[config.mk]
export PLATFORM = ihp-sg13g2
export DESIGN_NAME = serializer
export DESIGN_NICKNAME = d
export VERILOG_FILES = /design/src/rtl/serializer.sv
export SDC_FILE = /design/constraint.sdc
export NUM_CORES = 1
export LEC_CHECK = 0
export ABC_AREA = 1
export BUFFER_PORTS_ARGS = -buffer_cell sg13g2_buf_4
export CAP_MARGIN = 20
export CORE_MARGIN = 24
export CORE_UTILIZATION = 39
export DETAILED_ROUTE_END_ITERATION = 6
export PLACE_DENSITY_LB_ADDON = 0.1
export SYNTH_ARGS = -nofsm -noshare
export SYNTH_HDL_FRONTEND = slang
export SYNTH_SLANG_ARGS = --single-unit
export TNS_END_PERCENT = 10
[constraint.sdc]
create_clock -name clk -period 2.3 [get_ports clk]
set_input_delay 0.46 -clock clk [delete_from_list [all_inputs] [get_ports clk]]
set_output_delay 0.46 -clock clk [all_outputs]
set_load 0.02 [all_outputs]
[src/rtl/serializer.sv]
// Wide-frame to word-stream serializer with ready/valid handshakes on both sides.
// Accepts a new frame on the same edge the last word leaves, so back-to-back frames have no bubble.
module serializer #(
  parameter int WIDTH         = 8,
  parameter int NUM_WORDS     = 4,
  parameter bit LITTLE_ENDIAN = 1'b1
) (
  input  logic                       clk,
  input  logic                       i_reset_n,
  input  logic [NUM_WORDS*WIDTH-1:0] i_data,
  input  logic                       i_dv,
  output logic                       o_ready,
  input  logic                       i_ready,
  output logic [WIDTH-1:0]           o_data,
  output logic                       o_dv,
  output logic                       o_last,
  output logic                       o_drop
);

  localparam int              CNT_W    = $clog2(NUM_WORDS);
  localparam logic [CNT_W-1:0] LAST_CNT = CNT_W'(NUM_WORDS - 1);

  typedef enum logic {
    IDLE  = 1'b0,
    SHIFT = 1'b1
  } state_t;

  state_t                           state;
  logic [CNT_W-1:0]                 cnt;
  logic [NUM_WORDS-1:0][WIDTH-1:0]  frame;
  logic [CNT_W-1:0]                 word_idx;
  logic                             last_word;
  logic                             xfer;
  logic                             accept;

  assign o_dv      = (state == SHIFT);
  assign last_word = (cnt == LAST_CNT);
  assign xfer      = o_dv && i_ready;
  assign o_last    = o_dv && last_word;

  // NOTE: o_ready is gated by the reset input itself so upstream sees "not ready"
  // the instant reset asserts, not one edge later.
  assign o_ready = i_reset_n && ((state == IDLE) || (xfer && last_word));
  assign accept  = i_dv && o_ready;

  // Big-endian walks the frame from the top word down using the same counter.
  assign word_idx = LITTLE_ENDIAN ? cnt : (LAST_CNT - cnt);
  assign o_data   = frame[word_idx];

  // NOTE: the frame register is reset too, so o_data reads zero during reset
  // rather than leaking the discarded frame.
  always_ff @(posedge clk or negedge i_reset_n) begin
    if (!i_reset_n) begin
      state  <= IDLE;
      cnt    <= '0;
      frame  <= '0;
      o_drop <= 1'b0;
    end else begin
      o_drop <= i_dv && !o_ready;
      if (accept) begin
        frame <= i_data;
        cnt   <= '0;
        state <= SHIFT;
      end else if (xfer) begin
        if (last_word) begin
          cnt   <= '0;
          state <= IDLE;
        end else begin
          cnt <= cnt + 1'b1;
        end
      end
    end
  end

endmodule

==> run metrics <==
status finished clean; first-pass GRT wire length 9.89 mm; Die Height 136 um; Worst EP arrival 1.14 ns; number of antenna violations at the first check in global routing 0; critical path startpoint category flip-flop; crit path kind flip-flop to output port; Synth top cells by count o21ai_1 (48), nand2_1 (39), dfrbpq_1 (36), inv_1 (36); setup tns final 0 ns; total CTS buffers 9; #FFs+latches synth 36; ANT cells 0; # rows 22; syn_nets 230; share of cells above drive strength 1 21.6%; Psw 0.656 mW; Starting DRT DRC Count 67; cells on worst reg2reg path 7; vias in the first global route 1,542; Nets 298; DR vias/cell 5.28; Setup Skew 0.00272 ns; Die W 136 um; Final Max Slew Viols 0; Clock Power Share 12.2%; minimum clock period 1.60 ns; TritonCTS clock tree built; io pins 48; synth-to-layout area growth 28.3%; H-tree depth 3; Leakage 235 nW; Comb pwr share 30.1%; max-fanout violation count 0; Mapped Area 3030 um^2; Seq/Total Area, Yosys 58.2%; worst vdd ir 3.77 mV; effective utilization at floorplan 41.5%; actual slew at the worst max-slew pin 0.223 ns; Fmax 0.626 GHz; clock latency on the worst-skew pair 0.22 ns; CTS root buffer buf_4; Well Taps 0; Yosys top cell by area dfrbpq_1; gpl congestion 0.504; RSZ-0062 raised after global routing false; DR pass1 iterations 4; post-CTS resize count 0; max cap viols 0; CP endpoint kind output port; Cells after Synth 194; Worst Hold End frame[20]; Seq pwr share 57.7%; Setup Viol. Count Final 0; Detail Route Antenna Nets 0; Hold Crit Depth 2; yosys synthesis warning count 1; Detailed Place HPWL 5.04 mm; max_slew headroom 91.1%; CTS Hold Bufs 0; Period Utilization, post-route 69.4%; CTS Buffer Depth 2; Crit path required time 1.84 ns; Hold Vio Cnt, Final 0; most instantiated library cell after synthesis o21ai_1; Crit Path Max Fanout 8; R2R Setup Slk 1.03 ns; switching portion of total power 27.4%; Reg clk slew, reported paths 0.04 ns; grt total ovfl 0; DR DRC count 0; total internal power 1.74 mW; Post-synth top flop dfrbpq_1; Hold Crit Class flip-flop to flip-flop; WL final 6.23 mm; Yosys cell types 15; reg2reg start cnt[0]; hold wc startpoint frame[20]; post-synth top area share 58.2%; FF-to-FF End frame[9]; power per standard cell area 616 nW/um^2; GRT Resource Usage Total 5.04%; Die ar. 18,500 um^2; CORE AREA 7300 um^2; Vias 1,393; top cells by area, synth dfrbpq_1 (58%), o21ai_1 (14%), nand2_1 (9.3%), inv_1 (6.5%), a22oi_1 (2.9%); Port Buf Inserts 47; Power Total 2.40 mW; wire length per cell 23.6 um; Synth Area per Inst 15.6 um^2; post-CTS setup repair buffer count 0; largest net degree at the start of global routing 9; Clock Sinks 36
power groups by stage:
stage | Clock, mW | Sequential [mW] | Combinational, mW
final | 0.292 | 1.38 | 0.721
after global routing | 0.332 | 1.41 | 0.802
after CTS | 0.301 | 1.39 | 0.736
after detailed placement | 0 | 1.39 | 0.732
after global placement | 0 | 1.40 | 0.723
after floorplan | 0 | 1.36 | 0.423
per-layer routing:
layer | wire length (um) | vias to the layer above | GRT usage, %
Metal5 | 0 | - | 0
Metal4 | 56 | 0 | 0.101
Metal3 | 2830 | 12 | 8.40
Metal2 | 3350 | 593 | 12.1
Metal1 | - | 788 | -
placed cells by master, fill, tap and decap left out, drive strengths merged:
cell,n
buf,75
o21ai,48
inv,40
nand2,39
dfrbpq,36
nor2,9
a22oi,8
nand3,5
nor2b,2
nand4,1
and2,1
critical path, cell delays in order, from the launching register on:
cell and delay [ns]:
dfrbpq_1 0.24, nand2_1 0.15, inv_1 0.19, a22oi_1 0.13, o21ai_1 0.08, buf_4 0.13
cell families (layout without fill, tap and decap cells):
| family | count (synthesis) | after routing | synth area share [%] |
|---|---|---|---|
| simple gates | 57 | 57 | 14.4 |
| compound gates | 56 | 56 | 17.2 |
| buf+inv | 45 | 115 | 10.2 |
| flops | 36 | 36 | 58.2 |
area by class of cell:
type	instances	area, um^2
Clock buffer	9	131
Multi-Input combinational cell	113	958
Sequential cell	36	1760
Clock inverter	4	21.8
Fill cell	433	3410
Inverter	36	196
Timing Repair Buffer	66	820
how the worst max path moves through the flow:
| stage | startpoint | to | slack [ns] |
|---|---|---|---|
| floorplan | i_ready | o_ready | 1.11 |
| global placement | i_ready | frame[11] | 0.83 |
| detailed placement | i_ready | frame[1] | 0.79 |
| CTS | cnt[0] | o_data[1] | 0.69 |
| global route | cnt[0] | o_data[3] | 0.59 |
| finish | cnt[0] | o_data[2] | 0.70 |
state kept, by name, summed over array words and instances, names as in the netlist:
name and cells:
cnt 2, o_dv 1, frame 32, o_drop 1
stage by stage:
stage / utilization [%] / worst slack [ns] / area [um^2] / hold WS [ns] / cells
5_1_grt: 53.3 / 0.589 / 3890 / 0.308 / 264
4_1_cts: 53.3 / 0.690 / 3890 / 0.296 / 264
3_5_place_dp: 51.2 / 0.788 / 3740 / 0.284 / 251
2_1_floorplan: - / 1.11 / 3030 / 0.267 / 194
6_report: 53.3 / 0.704 / 3890 / 0.292 / 264
3_3_place_gp: 51.2 / 0.829 / 3740 / 0.279 / 251
Note: power is estimated with default switching activity, not from simulation.
